--- src/rtl/amo_controller_if.sv ---
// ============================================================================
// amo_controller_if : shared types and the atomic-sequencer bus interface
// Revision: 1.0
// ============================================================================
`default_nettype none

package amo_pkg;

  typedef enum logic [4:0] {
    INSTR_NOP,
    ADD,
    LW,
    SW,
    LR_W,
    SC_W,
    AMOSWAP,
    AMOADD,
    AMOOR,
    AMOXOR,
    AMOAND,
    AMOMAX,
    AMOMINI,
    AMOMINU,
    AMOMAXU
  } instr_name_t;

  typedef enum logic [1:0] {
    STATE0,
    STATE1,
    STATE2,
    STATE3
  } fsm_state;

  typedef struct packed {
    logic       amo_stall;
    logic       MemRead;
    logic       MemWrite;
    logic       RegWrite;
    logic       MemtoReg;
    logic [1:0] ALUSrcA;
    logic [1:0] ALUSrcB;
    logic [1:0] ALUOp;
    logic       dmem_wr_data_sel;
    logic       regfile_rd_addr_sel;
    logic [1:0] is_sc_reg_wr;
  } amo_controls_t;

endpackage

interface amo_controller_if #(
  parameter int XLEN = 32
) ();
  import amo_pkg::*;

  logic                  atomic_valid;
  instr_name_t           instr_name;
  logic [XLEN-1:0]       rs1_data;
  logic                  dmem_ready;
  logic                  resv_clear;
  amo_controls_t         amo_ctrl;
  logic                  resv_valid;
  logic [XLEN-1:0]       resv_addr;

  modport master (
    output atomic_valid, instr_name, rs1_data, dmem_ready, resv_clear,
    input  amo_ctrl, resv_valid, resv_addr
  );

  modport slave (
    input  atomic_valid, instr_name, rs1_data, dmem_ready, resv_clear,
    output amo_ctrl, resv_valid, resv_addr
  );

endinterface

`default_nettype wire

--- src/rtl/amo_controller.sv ---
// ============================================================================
// amo_controller : multi-cycle LR.W / SC.W / AMO* sequencer with reservation
// Revision: 1.0
// ============================================================================
`default_nettype none

module amo_controller
  import amo_pkg::*;
#(
  parameter int XLEN     = 32,
  parameter int RESV_LSB = 2
) (
  input  wire logic           clk,
  input  wire logic           rst,
  amo_controller_if.slave     bus
);

  localparam logic [XLEN-1:0] C_RESV_MASK = {XLEN{1'b1}} << RESV_LSB;

  fsm_state        state_q, state_d;
  logic            resv_valid_q, resv_valid_d;
  logic [XLEN-1:0] resv_addr_q, resv_addr_d;

  amo_controls_t   ctrl_w;
  logic            is_lr_w, is_sc_w, is_amo_w, start_w;
  logic            addr_match_w, sc_success_w;
  logic            lr_done_w, sc_done_w;

  assign is_lr_w  = (bus.instr_name == LR_W);
  assign is_sc_w  = (bus.instr_name == SC_W);
  assign is_amo_w = bus.instr_name inside {AMOSWAP, AMOADD, AMOOR, AMOXOR, AMOAND,
                                           AMOMAX, AMOMINI, AMOMINU, AMOMAXU};
  assign start_w  = bus.atomic_valid & (is_lr_w | is_sc_w | is_amo_w);

  assign addr_match_w = ((bus.rs1_data ^ resv_addr_q) & C_RESV_MASK) == '0;
  assign sc_success_w = resv_valid_q & ~bus.resv_clear & addr_match_w;

  always_comb begin
    ctrl_w       = '0;
    state_d      = state_q;
    resv_valid_d = resv_valid_q;
    resv_addr_d  = resv_addr_q;
    lr_done_w    = 1'b0;
    sc_done_w    = 1'b0;

    case (state_q)
      STATE0: begin
        if (start_w) begin
          ctrl_w.amo_stall = 1'b1;
          state_d          = STATE1;
        end
      end

      STATE1: begin
        ctrl_w.amo_stall = 1'b1;
        if (is_sc_w) begin
          if (sc_success_w) begin
            ctrl_w.MemWrite = 1'b1;
            if (bus.dmem_ready) begin
              ctrl_w.RegWrite     = 1'b1;
              ctrl_w.is_sc_reg_wr = 2'b01;
              sc_done_w           = 1'b1;
            end
          end else begin
            // Failed SC never touches memory; it just writes 1 to rd.
            ctrl_w.RegWrite     = 1'b1;
            ctrl_w.is_sc_reg_wr = 2'b10;
            sc_done_w           = 1'b1;
          end
        end else if (is_lr_w || is_amo_w) begin
          ctrl_w.MemRead = 1'b1;
          if (bus.dmem_ready) begin
            ctrl_w.RegWrite = 1'b1;
            ctrl_w.MemtoReg = 1'b1;
            if (is_lr_w) begin
              lr_done_w = 1'b1;
            end else begin
              state_d = STATE2;
            end
          end
        end else begin
          ctrl_w.amo_stall = 1'b0;
          state_d          = STATE0;
        end
      end

      STATE2: begin
        ctrl_w.amo_stall = 1'b1;
        ctrl_w.ALUSrcA   = 2'b10;
        ctrl_w.ALUSrcB   = 2'b01;
        ctrl_w.ALUOp     = 2'b11;
        state_d          = STATE3;
      end

      STATE3: begin
        ctrl_w.amo_stall        = 1'b1;
        ctrl_w.MemWrite         = 1'b1;
        ctrl_w.dmem_wr_data_sel = 1'b1;
        if (bus.dmem_ready) begin
          ctrl_w.amo_stall = 1'b0;
          state_d          = STATE0;
        end
      end

      default: state_d = STATE0;
    endcase

    if (lr_done_w || sc_done_w) begin
      ctrl_w.amo_stall = 1'b0;
      state_d          = STATE0;
    end

    // An external invalidate outranks an LR completing in the same cycle.
    if (lr_done_w && !bus.resv_clear) begin
      resv_valid_d = 1'b1;
      resv_addr_d  = bus.rs1_data & C_RESV_MASK;
    end
    if (sc_done_w || bus.resv_clear) begin
      resv_valid_d = 1'b0;
    end
  end

  always_ff @(posedge clk or posedge rst) begin
    if (rst) begin
      state_q      <= STATE0;
      resv_valid_q <= 1'b0;
      resv_addr_q  <= '0;
    end else begin
      state_q      <= state_d;
      resv_valid_q <= resv_valid_d;
      resv_addr_q  <= resv_addr_d;
    end
  end

  assign bus.amo_ctrl   = rst ? '0 : ctrl_w;
  assign bus.resv_valid = resv_valid_q;
  assign bus.resv_addr  = resv_addr_q;

endmodule

`default_nettype wire

--- src/flat_wrapper.sv ---
// flat-port wrapper written by rule: the top's interface ports become plain ports
module amo_controller_flat import amo_pkg::*;
#(
  parameter int XLEN     = 32,
  parameter int RESV_LSB = 2
)
  (clk, rst, bus_atomic_valid, bus_instr_name, bus_rs1_data, bus_dmem_ready, bus_resv_clear, bus_amo_ctrl, bus_resv_valid, bus_resv_addr);
  amo_controller_if #(.XLEN(XLEN)) bus_i ();
  input  wire logic clk;
  input  wire logic rst;
  input wire logic [$bits(bus_i.atomic_valid)-1:0] bus_atomic_valid;
  input wire logic [$bits(bus_i.instr_name)-1:0] bus_instr_name;
  input wire logic [$bits(bus_i.rs1_data)-1:0] bus_rs1_data;
  input wire logic [$bits(bus_i.dmem_ready)-1:0] bus_dmem_ready;
  input wire logic [$bits(bus_i.resv_clear)-1:0] bus_resv_clear;
  output wire logic [$bits(bus_i.amo_ctrl)-1:0] bus_amo_ctrl;
  output wire logic [$bits(bus_i.resv_valid)-1:0] bus_resv_valid;
  output wire logic [$bits(bus_i.resv_addr)-1:0] bus_resv_addr;
  assign bus_i.atomic_valid = bus_atomic_valid;
  assign bus_i.instr_name = bus_instr_name;
  assign bus_i.rs1_data = bus_rs1_data;
  assign bus_i.dmem_ready = bus_dmem_ready;
  assign bus_i.resv_clear = bus_resv_clear;
  assign bus_amo_ctrl = bus_i.amo_ctrl;
  assign bus_resv_valid = bus_i.resv_valid;
  assign bus_resv_addr = bus_i.resv_addr;
  amo_controller #(.XLEN(XLEN), .RESV_LSB(RESV_LSB)) u_core (.clk(clk), .rst(rst), .bus(bus_i));
endmodule
--- config.mk ---
export PLATFORM = ihp-sg13g2
export DESIGN_NAME = amo_controller_flat
export DESIGN_NICKNAME = d
export VERILOG_FILES = /design/src/rtl/amo_controller_if.sv /design/src/rtl/amo_controller.sv /design/src/flat_wrapper.sv
export SDC_FILE = /design/constraint.sdc
export NUM_CORES = 1
export LEC_CHECK = 0
export BUFFER_PORTS_ARGS = -buffer_cell sg13g2_buf_2
export CELL_PAD_IN_SITES_DETAIL_PLACEMENT = 1
export CELL_PAD_IN_SITES_GLOBAL_PLACEMENT = 1
export CORE_MARGIN = 25
export CORE_UTILIZATION = 42
export CTS_BUF_LIST = sg13g2_buf_4 sg13g2_buf_8
export DETAILED_ROUTE_END_ITERATION = 7
export GPL_TIMING_DRIVEN = 0
export MAX_ROUTING_LAYER = Metal4
export PLACE_DENSITY = 0.93
export SYNTH_ARGS = -nofsm -noshare
export SYNTH_HDL_FRONTEND = slang
export SYNTH_SLANG_ARGS = --single-unit
export TNS_END_PERCENT = 100
--- constraint.sdc ---
create_clock -name clk -period 3.8 [get_ports clk]
set_clock_uncertainty 0.2 [all_clocks]
set_input_delay 0.19 -clock clk [delete_from_list [all_inputs] [get_ports clk]]
set_output_delay 0.19 -clock clk [all_outputs]
set_load 0.01 [all_outputs]
[Yosys cells after proc, flatten, opt, wreduce, memory -nomap -nowiden]
Index checks and enable logic that the tools add are counted.
Storage, ports and cells
  word-level logic and storage cells: 80
  bits of input ports: 42
  bits in registers: 33
Operators by class
  reduce and logical (&&, ||, !) cells: 10
  equality and inequality tests: 19
  bitwise logic cells: 7
  multiplexer cells: 41
Operators with widths (number)
  == test 5 x 4 -> 1 bit, second input constant: 7
  zero test 32 bit: 1
  bitwise XOR 32 bit: 1
  2-to-1 mux 2 bit: 14
  2-to-1 mux 1 bit: 22
  == test 5 x 3 -> 1 bit, second input constant: 4
  2-to-1 mux 15 bit: 1
  nonzero test 9 bit: 1
  != test 4 bit, second input constant: 2
  one-hot mux 2 bit (4 select lines): 1
  2-to-1 mux 6 bit: 1
  AND reduction 5 bit: 1
  == test 2 bit, second input constant: 2
  one-hot mux 1 bit (4 select lines): 1
  bitwise AND 1 bit: 3
  logical OR 1 bit: 3
  != test 3 x 1 -> 1 bit, second input constant: 1
  != test 3 x 2 -> 1 bit, second input constant: 1
  != test 3 bit, second input constant: 1
  == test 2 x 1 -> 1 bit, second input constant: 1
  zero test 2 bit: 1
  bitwise OR 1 bit: 2
  one-hot mux 1 bit (2 select lines): 1
  nonzero test 2 bit: 1
  other kinds (3): 3

[Longest topological paths before layout]
Gate-level depths: netlist of the first run.
  word-level depth: 9
  mapped depth: 6
  mapped depth without buffers: 5

[Least setup slack after synthesis of the first run]
Ideal clock, no wire load.
  path type: in2out
  start: input port rst
  end: output port bus_amo_ctrl[0]
  arrival time: 1.067 ns
  cell stages on the path: 3
  setup slack: 2.343 ns
  cells stage by stage: inv_1 -> nand2_1 -> nor3_1
On the way
  word-level cells in the longest chain between the ends: 1
Ends and longest elaborated chain
  start, declared: RTL line flat_wrapper.sv:10  | input wire logic rst;
  2-to-1 mux 15 bit: RTL line amo_controller.sv:135  | assign bus.amo_ctrl = rst ? '0 : ctrl_w;
  end, declared: RTL line flat_wrapper.sv:16  | output wire logic [$bits(bus_i.amo_ctrl)-1:0] bus_amo_ctrl;
No other way between the ends.

[Worst setup path after layout of the first run]
  start: input port bus_rs1_data[15]
  end: output port bus_amo_ctrl[12]
On the way
  word-level cells in the longest chain between the ends: 7
Ends and longest elaborated chain
  start, declared: RTL line flat_wrapper.sv:13  | input wire logic [$bits(bus_i.rs1_data)-1:0] bus_rs1_data;
  bitwise XOR 32 bit: RTL line amo_controller.sv:35  | assign addr_match_w = ((bus.rs1_data ^ resv_addr_q) & C_RESV_MASK) == '0;
  zero test 32 bit: RTL line amo_controller.sv:35
  bitwise AND 1 bit: RTL line amo_controller.sv:36  | assign sc_success_w = resv_valid_q & ~bus.resv_clear & addr_match_w;
  2-to-1 mux 1 bit: RTL line amo_controller.sv:57  | if (sc_success_w) begin
  2-to-1 mux 1 bit: RTL line amo_controller.sv:56  | if (is_sc_w) begin
  one-hot mux 1 bit (2 select lines): RTL line amo_controller.sv:46  | case (state_q)
  2-to-1 mux 15 bit: RTL line amo_controller.sv:135
No other way between the ends.

==> qor.csv, run 1 <==
stage;metric;value;unit
status;outcome;finished clean;
cells_and_area;n_antenna_cell;0;
floorplanning;floorplan.initialDensity;44.40;%
floorplanning;fp.dieW;141.1;um
clock_network;cts_buffers;9;
routing;vias;1787;
sta;worst_slack;1787;ps
power_and_ir_drop;leakage;177.3;nW
grt;grt_pass1_vias;2019;
sta;rsz0062_at_grt;false;
sta;fin_crit;2013;ps
sta;relSlewSlack;88.20;%
clock_network;clk_latency;220;ps
clock_network;cts-root-buf;buf_4;
clock_network;cts_tree;done;
sta;worstMarginPinSlew;295.8;ps
logic_synthesis;yosys_warnings;1;
sta;final-hold-violation-count;0;
power_and_ir_drop;p_sw_share;22.85;%
routing;ant_nets;0;
place;portBuffers;82;
sta;tns;0;ps
routing;dr.pass1.iters;4;
sta;slew_viol_final;0;
hold_path;hp-class;primary input to flop;
critical_path;reg2reg_depth;6;
cells_and_area;multi_input_area;1693;um^2
clock_network;cts_resized;0;
clock_network;clk_pin_slew;40;ps
critical_path;crit_type;primary input to output port;
power_and_ir_drop;power_frac_clock;18.8;%
power_and_ir_drop;intPower;0.7392;mW
cells_and_area;finalNetCount;363;
logic_synthesis;synthDistinctLibCells;28;
routing;wl;10170;um
cells_and_area;drive_gt1_share;30.37;%
logic_synthesis;yosysSeqAreaShare;46.41;%
critical_path;required;3410;ps
clock_network;clk_path_buf_depth;2;
floorplanning;die_y;141.1;um
place;place.gp.congestion;0.7081;
routing;via_per_inst;5.482;
sta;finalCritPeriodShare;52.98;%
cells_and_area;n_fill_cell;528;
power_and_ir_drop;sequentialPowerShare;59.0;%
power_and_ir_drop;switchingPower;0.2190;mW
logic_synthesis;ys_top_cells_by_area;dfrbpq_1, mux2_1, xor2_1;
floorplanning;num_rows;23;
power_and_ir_drop;vdd_drop_max;1.353;mV
grt;grt_max_degree;9;
cells_and_area;regArea;1617;um^2
logic_synthesis;syn-instance-count;185;
floorplanning;coreArea;7845;um^2
logic_synthesis;synth_area;3484;um^2
logic_synthesis;synth_top_area_share;46.41;%
clock_network;ctsHoldBuffers;31;
floorplanning;dieArea;19900;um^2
grt;antenna_found_initial;0;
clock_network;htreeDepth;3;
routing;wl_per_cell;31.21;um
clock_network;cts_setup_buffers;0;
floorplanning;ios;90;
floorplanning;tap_cells;0;
routing;drc;0;
clock_network;clock-sinks;33;
place;dp_hpwl;7784;um
routing;first_iter_violations;71;
power_and_ir_drop;power_per_cell_area;192.1;nW/um^2
critical_path;crit_path_end_kind;output port;
sta;setup_viol;0;
critical_path;startpoint_type;primary input;
logic_synthesis;synth_area_per_cell;18.83;um^2
logic_synthesis;synth.largest_area_cell;dfrbpq_1;
hold_path;min_path_cells;3;
logic_synthesis;synth-seq-cells;33;
critical_path;worst_ep_arrival_time;1620;ps
grt;track_usage;9.725;%
place;place_ws;2022;ps
sta;timing.fmax;496.7;MHz
sta;drv_fanout;0;
power_and_ir_drop;pwr-share-comb;22.2;%
critical_path;cp_max_fo;4;
grt;grt_pass1_wl;14860;um
run;cap_violations;0;
grt;grt-ovfl-total;0;
cells_and_area;syn_to_final_growth;43.23;%
[registers in the layout, indices dropped and copies added (netlist names)]
register / count
u_core.state_q: 2
u_core.bus.resv_addr: 30
u_core.bus.resv_valid: 1
[power by group through the flow]
stage	clock network (mW)	logic (mW)	registers [mW]
3_3_place_gp	0	0.185	0.567
6_report	0.180	0.213	0.565
3_5_place_dp	0	0.192	0.570
2_1_floorplan	0	0.0979	0.571
4_1_cts	0.183	0.212	0.565
5_1_grt	0.199	0.232	0.569
[layer usage]
metal   vias to the layer above  wire length, um  GRT usage [%]
Metal2                      829             5787          18.73
Metal5                        -                0              -
Metal1                      937                -              -
Metal3                       21             4256          10.28
Metal4                        0              130              0
[metrics by stage]
| stage | utilization, % | instance area, um^2 | std cells | power (mW) | hold WS [ps] |
|---|---|---|---|---|---|
| detailed placement | 55.00 | 4315 | 279 | 0.7612 | 131.7 |
| global placement | 54.26 | 4257 | 271 | 0.7524 | 128.3 |
| global route | 63.60 | 4990 | 326 | 1.000 | 13.25 |
| floorplan | - | 3513 | 189 | 0.6689 | 112.6 |
| CTS | 63.60 | 4990 | 326 | 0.9594 | 14.26 |
| finish | 63.60 | 4990 | 326 | 0.9584 | 25.83 |
[final timing paths]
kind / from / end / slack [ps]
worst max-delay path: bus_rs1_data[15] / bus_amo_ctrl[12] / 1790
worst min-delay path: bus_dmem_ready / u_core.state_q[0] / 30
worst max register to register: u_core.state_q[0] / u_core.bus.resv_addr[16] / 2110
worst min register to register: u_core.bus.resv_addr[6] / u_core.bus.resv_addr[6] / 140
max in group asynchronous: rst / u_core.bus.resv_addr[16] / 2850
min in group asynchronous: rst / u_core.bus.resv_addr[5] / 250
[area by class of cell]
cell class	instances	area share [%]
Timing Repair Buffer	121	26.22
Clock inverter	7	0.7636
Multi-Input combinational cell	133	33.93
Inverter	7	0.7636
Tie cell	5	0.7273
Clock buffer	9	2.618
Buffer	11	2.582
Sequential cell	33	32.40
[cells in the mapped netlist]
cell type / number
nor2b_1: 4
and3_1: 1
nor2_2: 2
and2_1: 1
nand2b_1: 1
nand3_1: 4
xnor2_1: 6
o21ai_1: 5
a21oi_1: 5
nand4_1: 7
buf_1: 8
and2_2: 1
nor2b_2: 2
or2_1: 1
a21o_1: 3
xor2_1: 25
and4_1: 2
nor3_1: 5
nor2_1: 11
tielo: 1
nand2_1: 6
a221oi_1: 1
inv_1: 7
dfrbpq_1: 33
nor4_1: 9
or3_1: 1
buf_8: 3
mux2_1: 30
[kinds of logic (layout without fill, tap and decap cells)]
group | Yosys count | after routing | synth area share [%]
flip-flops | 33 | 33 | 46.41
XOR/XNOR | 31 | 31 | 12.92
other | 1 | 5 | 0.2083
buffers and inverters | 18 | 155 | 4.792
AO/OA/AOI/OAI | 14 | 14 | 4.115
multiplexers | 30 | 30 | 15.63
AND/OR/NAND/NOR | 58 | 58 | 15.94
[cell usage in the layout (no fill, tap or decap), types with 6 or more instances in the layout]
cell | Yosys | layout
nand2_1 | 6 | 6
xor2_1 | 25 | 25
dlygate4sd3_1 | 0 | 31
mux2_1 | 30 | 30
dfrbpq_1 | 33 | 33
buf_4 | 0 | 9
xnor2_1 | 6 | 6
buf_2 | 0 | 82
nand4_1 | 7 | 7
inv_1 | 7 | 14
buf_1 | 8 | 16
nor4_1 | 9 | 9
nor2_1 | 11 | 11
[critical path, stage by stage]
cell	delay [ps]
dlygate4sd3_1	370
buf_2	100
xor2_1	120
nor4_1	170
nand4_1	200
or3_1	240
o21ai_1	120
buf_2	120
(Power assumes the default switching activity.)
==> inputs of run 2 (changes only) <==
--- a/config.mk
+++ b/config.mk
@@ -9,12 +9,12 @@
 export CELL_PAD_IN_SITES_DETAIL_PLACEMENT = 1
 export CELL_PAD_IN_SITES_GLOBAL_PLACEMENT = 1
 export CORE_MARGIN = 25
-export CORE_UTILIZATION = 42
+export CORE_UTILIZATION = 35
 export CTS_BUF_LIST = sg13g2_buf_4 sg13g2_buf_8
 export DETAILED_ROUTE_END_ITERATION = 7
 export GPL_TIMING_DRIVEN = 0
 export MAX_ROUTING_LAYER = Metal4
-export PLACE_DENSITY = 0.93
+export PLACE_DENSITY = 0.83
 export SYNTH_ARGS = -nofsm -noshare
 export SYNTH_HDL_FRONTEND = slang
 export SYNTH_SLANG_ARGS = --single-unit
==> constraint.sdc (replaced) <==
create_clock -name clk -period 1.8 [get_ports clk]
set_clock_uncertainty 0.2 [all_clocks]
set_input_delay 0.09 -clock clk [delete_from_list [all_inputs] [get_ports clk]]
set_output_delay 0.09 -clock clk [all_outputs]
set_load 0.01 [all_outputs]
==> qor.csv, run 2 (synthesis gave the netlist of run 1 again) <==
stage;metric;value;unit
status;outcome;finished clean;
critical_path;cpMaxStageDelayCell;dlygate4sd3_1;
floorplanning;die_y;149.8;um
power_and_ir_drop;power;2.036;mW
sta;setup_viol;0;
power_and_ir_drop;p_sw_share;23.09;%
cells_and_area;post_layout_nonfiller_instances;330;
clock_network;clk_path_buf_depth;2;
clock_network;clk_pin_slew;40;ps
clock_network;cts-root-buf;buf_4;
clock_network;clk_latency;230;ps
floorplanning;num_rows;26;
routing;vias;1839;
cells_and_area;regArea;1617;um^2
floorplanning;fp.dieW;149.8;um
cells_and_area;n_antenna_cell;0;
routing;wl_per_cell;30.38;um
sta;rsz0062_at_grt;true;
sta;worstMarginPinSlew;249.0;ps
hold_path;hp-class;primary input to flop;
cells_and_area;multi_input_area;1762;um^2
place;place_area;4322;um^2
cells_and_area;drive_gt1_share;31.52;%
place;place.gp.congestion;0.6935;
grt;antenna_found_initial;0;
floorplanning;tap_cells;0;
critical_path;crit_path_end_kind;output port;
grt;grt_pass1_vias;1997;
sta;finalCritPeriodShare;94.91;%
power_and_ir_drop;sequentialPowerShare;58.4;%
routing;wl_metal3;4297;um
routing;wl_metal2;5651;um
grt;grt_pass1_wl;14620;um
power_and_ir_drop;power_per_cell_area;398.4;nW/um^2
critical_path;crit_family;buffers and inverters;
clock_network;htreeDepth;3;
place;dp_hpwl;8088;um
routing;dr.pass1.iters;4;
cells_and_area;layout_common_cells;buf_2, dlygate4sd3_1, dfrbpq_1, mux2_1, xor2_1;
cells_and_area;finalNetCount;367;
place;dpl.cell_count;280;
critical_path;slowest_delay;360;ps
routing;wl_metal4;78;um
sta;slew_viol_final;0;
routing;ant_nets;0;
floorplanning;dieArea;22430;um^2
critical_path;worst_path_most_repeated_cell;buf_2;
critical_path;required;1510;ps
grt;track_usage;8.549;%
clock_network;cts_tree;done;
cells_and_area;syn_to_final_growth;46.67;%
sta;fin_crit;1708;ps
grt;grt-ovfl-total;0;
critical_path;cp_max_fo;4;
critical_path;path_buf_inv;3;
clock_network;clock-sinks;33;
floorplanning;ios;90;
run;cap_violations;0;
cells_and_area;final_area;5109;um^2
routing;via_per_inst;5.573;
power_and_ir_drop;intPower;1.565;mW
power_and_ir_drop;power_frac_clock;19.2;%
power_and_ir_drop;vdd_drop_max;6.501;mV
clock_network;cts_buffers;9;
place;place_ws;113.4;ps
grt;grt_max_degree;9;
cells_and_area;n_fill_cell;643;
sta;relSlewSlack;90.07;%
sta;timing.fmax;585.3;MHz
critical_path;crit_type;primary input to output port;
critical_path;crit_chain;dlygate4sd3_1 -> buf_2 -> xor2_1 -> nor4_1 -> nand4_1 -> or3_1 -> o21ai_1 -> buf_2;
routing;drc;0;
power_and_ir_drop;pwr-share-comb;22.4;%
sta;hold_slack;16.42;ps
routing;first_iter_violations;76;
power_and_ir_drop;leakage;295.7;nW
routing;wl;10030;um
power_and_ir_drop;switchingPower;0.4700;mW
critical_path;startpoint_type;primary input;
cells_and_area;final_common_cell;buf_2;
floorplanning;floorplan.initialDensity;35.85;%
sta;worst_slack;91.55;ps
critical_path;worst_ep_arrival_time;1420;ps
cells_and_area;largest_register_ffs;30;
sta;drv_fanout;0;
place;portBuffers;82;
sta;final-hold-violation-count;0;
floorplanning;coreArea;9718;um^2
run 2: changes by cell type in the layout (fill, tap and decap cells not counted), moves of 2 or more:
cell,change
buf_2,-2
nor4_1,-5
buf_1,+3
dlygate4sd3_1,+2
nor4_2,+5
nor3_2,+2
nor3_1,-2
run 2: cell type report:
cell class | instances | share of cell area (%)
timing repair buffer | 125 | 26.60
clock inverter | 7 | 0.7457
tie | 5 | 0.7102
inverter | 7 | 0.7457
multi-input combinational | 133 | 34.48
clock buffer | 9 | 2.557
sequential | 33 | 31.64
buffer | 11 | 2.521
run 2: worst reg2reg max path, delay by kind of cell, from the launching register on:
kind | cells | stage delay, ps
simple gates | 3 | 510
flops | 1 | 220
buf+inv | 1 | 390
compound gates | 2 | 180
run 2: final timing paths:
path,from,to,slack [ps],cells after the start
worst max-delay path,bus_rs1_data[25],bus_amo_ctrl[12],90,8
worst min-delay path,bus_instr_name[0],u_core.state_q[1],20,4
worst max register to register,u_core.state_q[0],u_core.bus.resv_valid,210,6
worst min register to register,u_core.bus.resv_addr[14],u_core.bus.resv_addr[14],140,1
max in group asynchronous,rst,u_core.bus.resv_addr[22],770,5
min in group asynchronous,rst,u_core.state_q[0],30,3
run 2: layer usage:
metal / vias up / track usage, % / share of wire [%]
Metal5: - / - / 0
Metal3: 20 / 9.219 / 43
Metal4: 0 / 0 / 0.78
Metal2: 872 / 16.22 / 56
Metal1: 947 / - / -
run 2: power groups by stage:
stage	clock, mW	sequential, mW	combinational [mW]
2_1_floorplan	0	1.21	0.207
3_3_place_gp	0	1.20	0.393
3_5_place_dp	0	1.20	0.403
4_1_cts	0.398	1.19	0.452
5_1_grt	0.427	1.20	0.502
6_report	0.390	1.19	0.456
run 2: what timing repair did:
item                                   in CTS  in global routing
setup endpoints to repair                   0                 29
setup buffers                               0                  5
hold buffers                               34                  0
endpoints found under the hold margin      33                  0
resized for setup                           0                 11
run 2: stage by stage:
stage | setup TNS (ps) | util [%]
final | 0 | 52.58
after global routing | -42.35 | 52.58
after CTS | 0 | 51.92
after detailed placement | 0 | 44.47
after global placement | 0 | 43.80
after floorplan | 0 | -
==> inputs of run 3 (changes only) <==
--- a/config.mk
+++ b/config.mk
@@ -8,7 +8,7 @@
 export BUFFER_PORTS_ARGS = -buffer_cell sg13g2_buf_2
 export CELL_PAD_IN_SITES_DETAIL_PLACEMENT = 1
 export CELL_PAD_IN_SITES_GLOBAL_PLACEMENT = 1
-export CORE_MARGIN = 25
+export CORE_MARGIN = 20
 export CORE_UTILIZATION = 35
 export CTS_BUF_LIST = sg13g2_buf_4 sg13g2_buf_8
 export DETAILED_ROUTE_END_ITERATION = 7
==> qor.csv, run 3 (synthesis gave the netlist of run 1 again) <==
stage;metric;value;unit
hold_path;min_path_cells;5;
sta;slew_viol_final;0;
critical_path;worst_ep_arrival_time;1440;ps
floorplanning;num_rows;25;
floorplanning;ios;90;
clock_network;cts_tree;done;
critical_path;crit_path_end_kind;output port;
sta;worst_slack;71.65;ps
cells_and_area;n_antenna_cell;0;
power_and_ir_drop;vdd_drop_max;4.406;mV
cells_and_area;drive_gt1_share;30.82;%
clock_network;cts-root-buf;buf_4;
critical_path;startpoint_type;primary input;
clock_network;htreeDepth;3;
critical_path;reg2reg_setup_slack;140;ps
clock_network;clk_path_buf_depth;2;
clock_network;cts_buffers;9;
routing;ant_nets;0;
floorplanning;floorplan.initialDensity;37.10;%
power_and_ir_drop;leakage;272.5;nW
grt;grt_pass1_wl;14710;um
floorplanning;dieArea;19530;um^2
critical_path;required;1510;ps
hold_path;hp-start;bus_atomic_valid;
sta;fin_crit;1728;ps
grt;grt_pass1_vias;2062;
critical_path;reg2reg_from;u_core.state_q[0];
cells_and_area;largest_register_ffs;30;
floorplanning;coreArea;9390;um^2
place;place.gp.congestion;0.6847;
routing;via_per_inst;5.495;
cells_and_area;syn_to_final_growth;46.56;%
sta;relSlewSlack;89.33;%
sta;finalCritPeriodShare;96.02;%
hold_path;hp-class;primary input to flop;
sta;drv_fanout;0;
place;portBuffers;82;
place;dp_hpwl;7635;um
critical_path;r2r_end;u_core.bus.resv_addr[10];
floorplanning;fp.dieW;139.8;um
run;cap_violations;0;
cells_and_area;final_common_cell;buf_2;
floorplanning;tap_cells;0;
clock_network;clk_latency;230;ps
status;outcome;finished clean;
routing;wl_per_cell;30.34;um
grt;antenna_found_initial;0;
place;dpl.cell_count;279;
routing;first_iter_violations;87;
grt;grt_max_degree;9;
clock_network;clock-sinks;33;
critical_path;cp_max_fo;2;
power_and_ir_drop;power_per_cell_area;402.9;nW/um^2
floorplanning;die_y;139.8;um
critical_path;crit_type;primary input to output port;
cells_and_area;finalNetCount;368;
routing;wl;10040;um
cells_and_area;post_layout_nonfiller_instances;331;
sta;timing.fmax;578.6;MHz
clock_network;clk_pin_slew;40;ps
sta;hold_slack;59.34;ps
cells_and_area;layout_common_cells;buf_2, dlygate4sd3_1, dfrbpq_1, mux2_1, xor2_1;
grt;grt-ovfl-total;0;
grt;track_usage;9.755;%
routing;vias;1819;
critical_path;reg2reg_depth;6;
sta;worstMarginPinSlew;267.5;ps
place;place_ws;112.2;ps
routing;drc;0;
sta;setup_viol;0;
hold_path;whs_endpoint;u_core.state_q[0];
routing;dr.pass1.iters;4;
sta;final-hold-violation-count;0;
run 3: cell count changes in the layout (fill, tap and decap cells not counted):
cell	previous run	this run
buf_1	19	21
buf_2	80	79
dlygate4sd2_1	1	0
dlygate4sd3_1	33	34
nor4_1	4	5
nor4_2	5	4
run 3: stage by stage:
step           instance area (um^2)  util [%]  power [mW]  TNS, ps
2_1_floorplan                  3513         -       1.412        0
3_3_place_gp                   4257     45.33       1.587        0
6_report                       5106     54.38       2.057        0
5_1_grt                        5106     54.38       2.144   -88.07
3_5_place_dp                   4315     45.95       1.607        0
4_1_cts                        5039     53.66       2.048        0
run 3: what timing repair did:
| action | CTS | global route |
|---|---|---|
| setup endpoints to repair | 0 | 11 |
| setup buffers | 0 | 6 |
| hold endpoints to repair | 33 | 0 |
| gates resized for setup | 0 | 7 |
| hold buffers | 34 | 0 |
run 3: worst max-delay path, cell delays in order:
cell	delay, ps
dlygate4sd3_1	380
buf_2	100
xor2_1	140
nor4_1	140
nand4_1	200
nor3_2	160
a221oi_1	110
buf_2	110
run 3: power breakdown:
| group | switching (mW) | total [mW] | internal, mW |
|---|---|---|---|
| clock network | 0.193 | 0.388 | 0.195 |
| registers | 0.0678 | 1.20 | 1.13 |
| logic | 0.218 | 0.473 | 0.255 |
| total | 0.479 | 2.06 | 1.58 |
run 3: cell type report:
class / count / area [um^2]
Buffer: 11 / 128.8
Clock buffer: 9 / 130.6
Clock inverter: 7 / 38.10
Fill cell: 631 / 4284
Inverter: 7 / 38.10
Multi-Input combinational cell: 133 / 1751
Sequential cell: 33 / 1617
Tie cell: 5 / 36.29
Timing Repair Buffer: 126 / 1366
run 3: how the worst max path moves through the flow:
| stage | from | endpoint | slack, ps | depth (start not counted) |
|---|---|---|---|---|
| 6_report | bus_rs1_data[11] | bus_amo_ctrl[11] | 70 | 8 |
| 5_1_grt | bus_rs1_data[7] | bus_amo_ctrl[12] | -30 | 8 |
| 4_1_cts | bus_rs1_data[7] | bus_amo_ctrl[0] | 10 | 8 |
| 3_5_place_dp | bus_instr_name[2] | u_core.bus.resv_addr[23] | 110 | 8 |
| 3_3_place_gp | rst | bus_amo_ctrl[12] | 130 | 5 |
| 2_1_floorplan | u_core.bus.resv_addr[28] | bus_amo_ctrl[0] | 530 | 5 |
run 3: per-layer routing:
metal | wire length [um] | up-vias | global-route usage [%] | share of wire, %
Metal5 | 0 | - | - | 0
Metal4 | 82 | 0 | 0 | 0.82
Metal3 | 4191 | 20 | 10.35 | 42
Metal2 | 5768 | 851 | 18.72 | 57
Metal1 | - | 948 | - | -
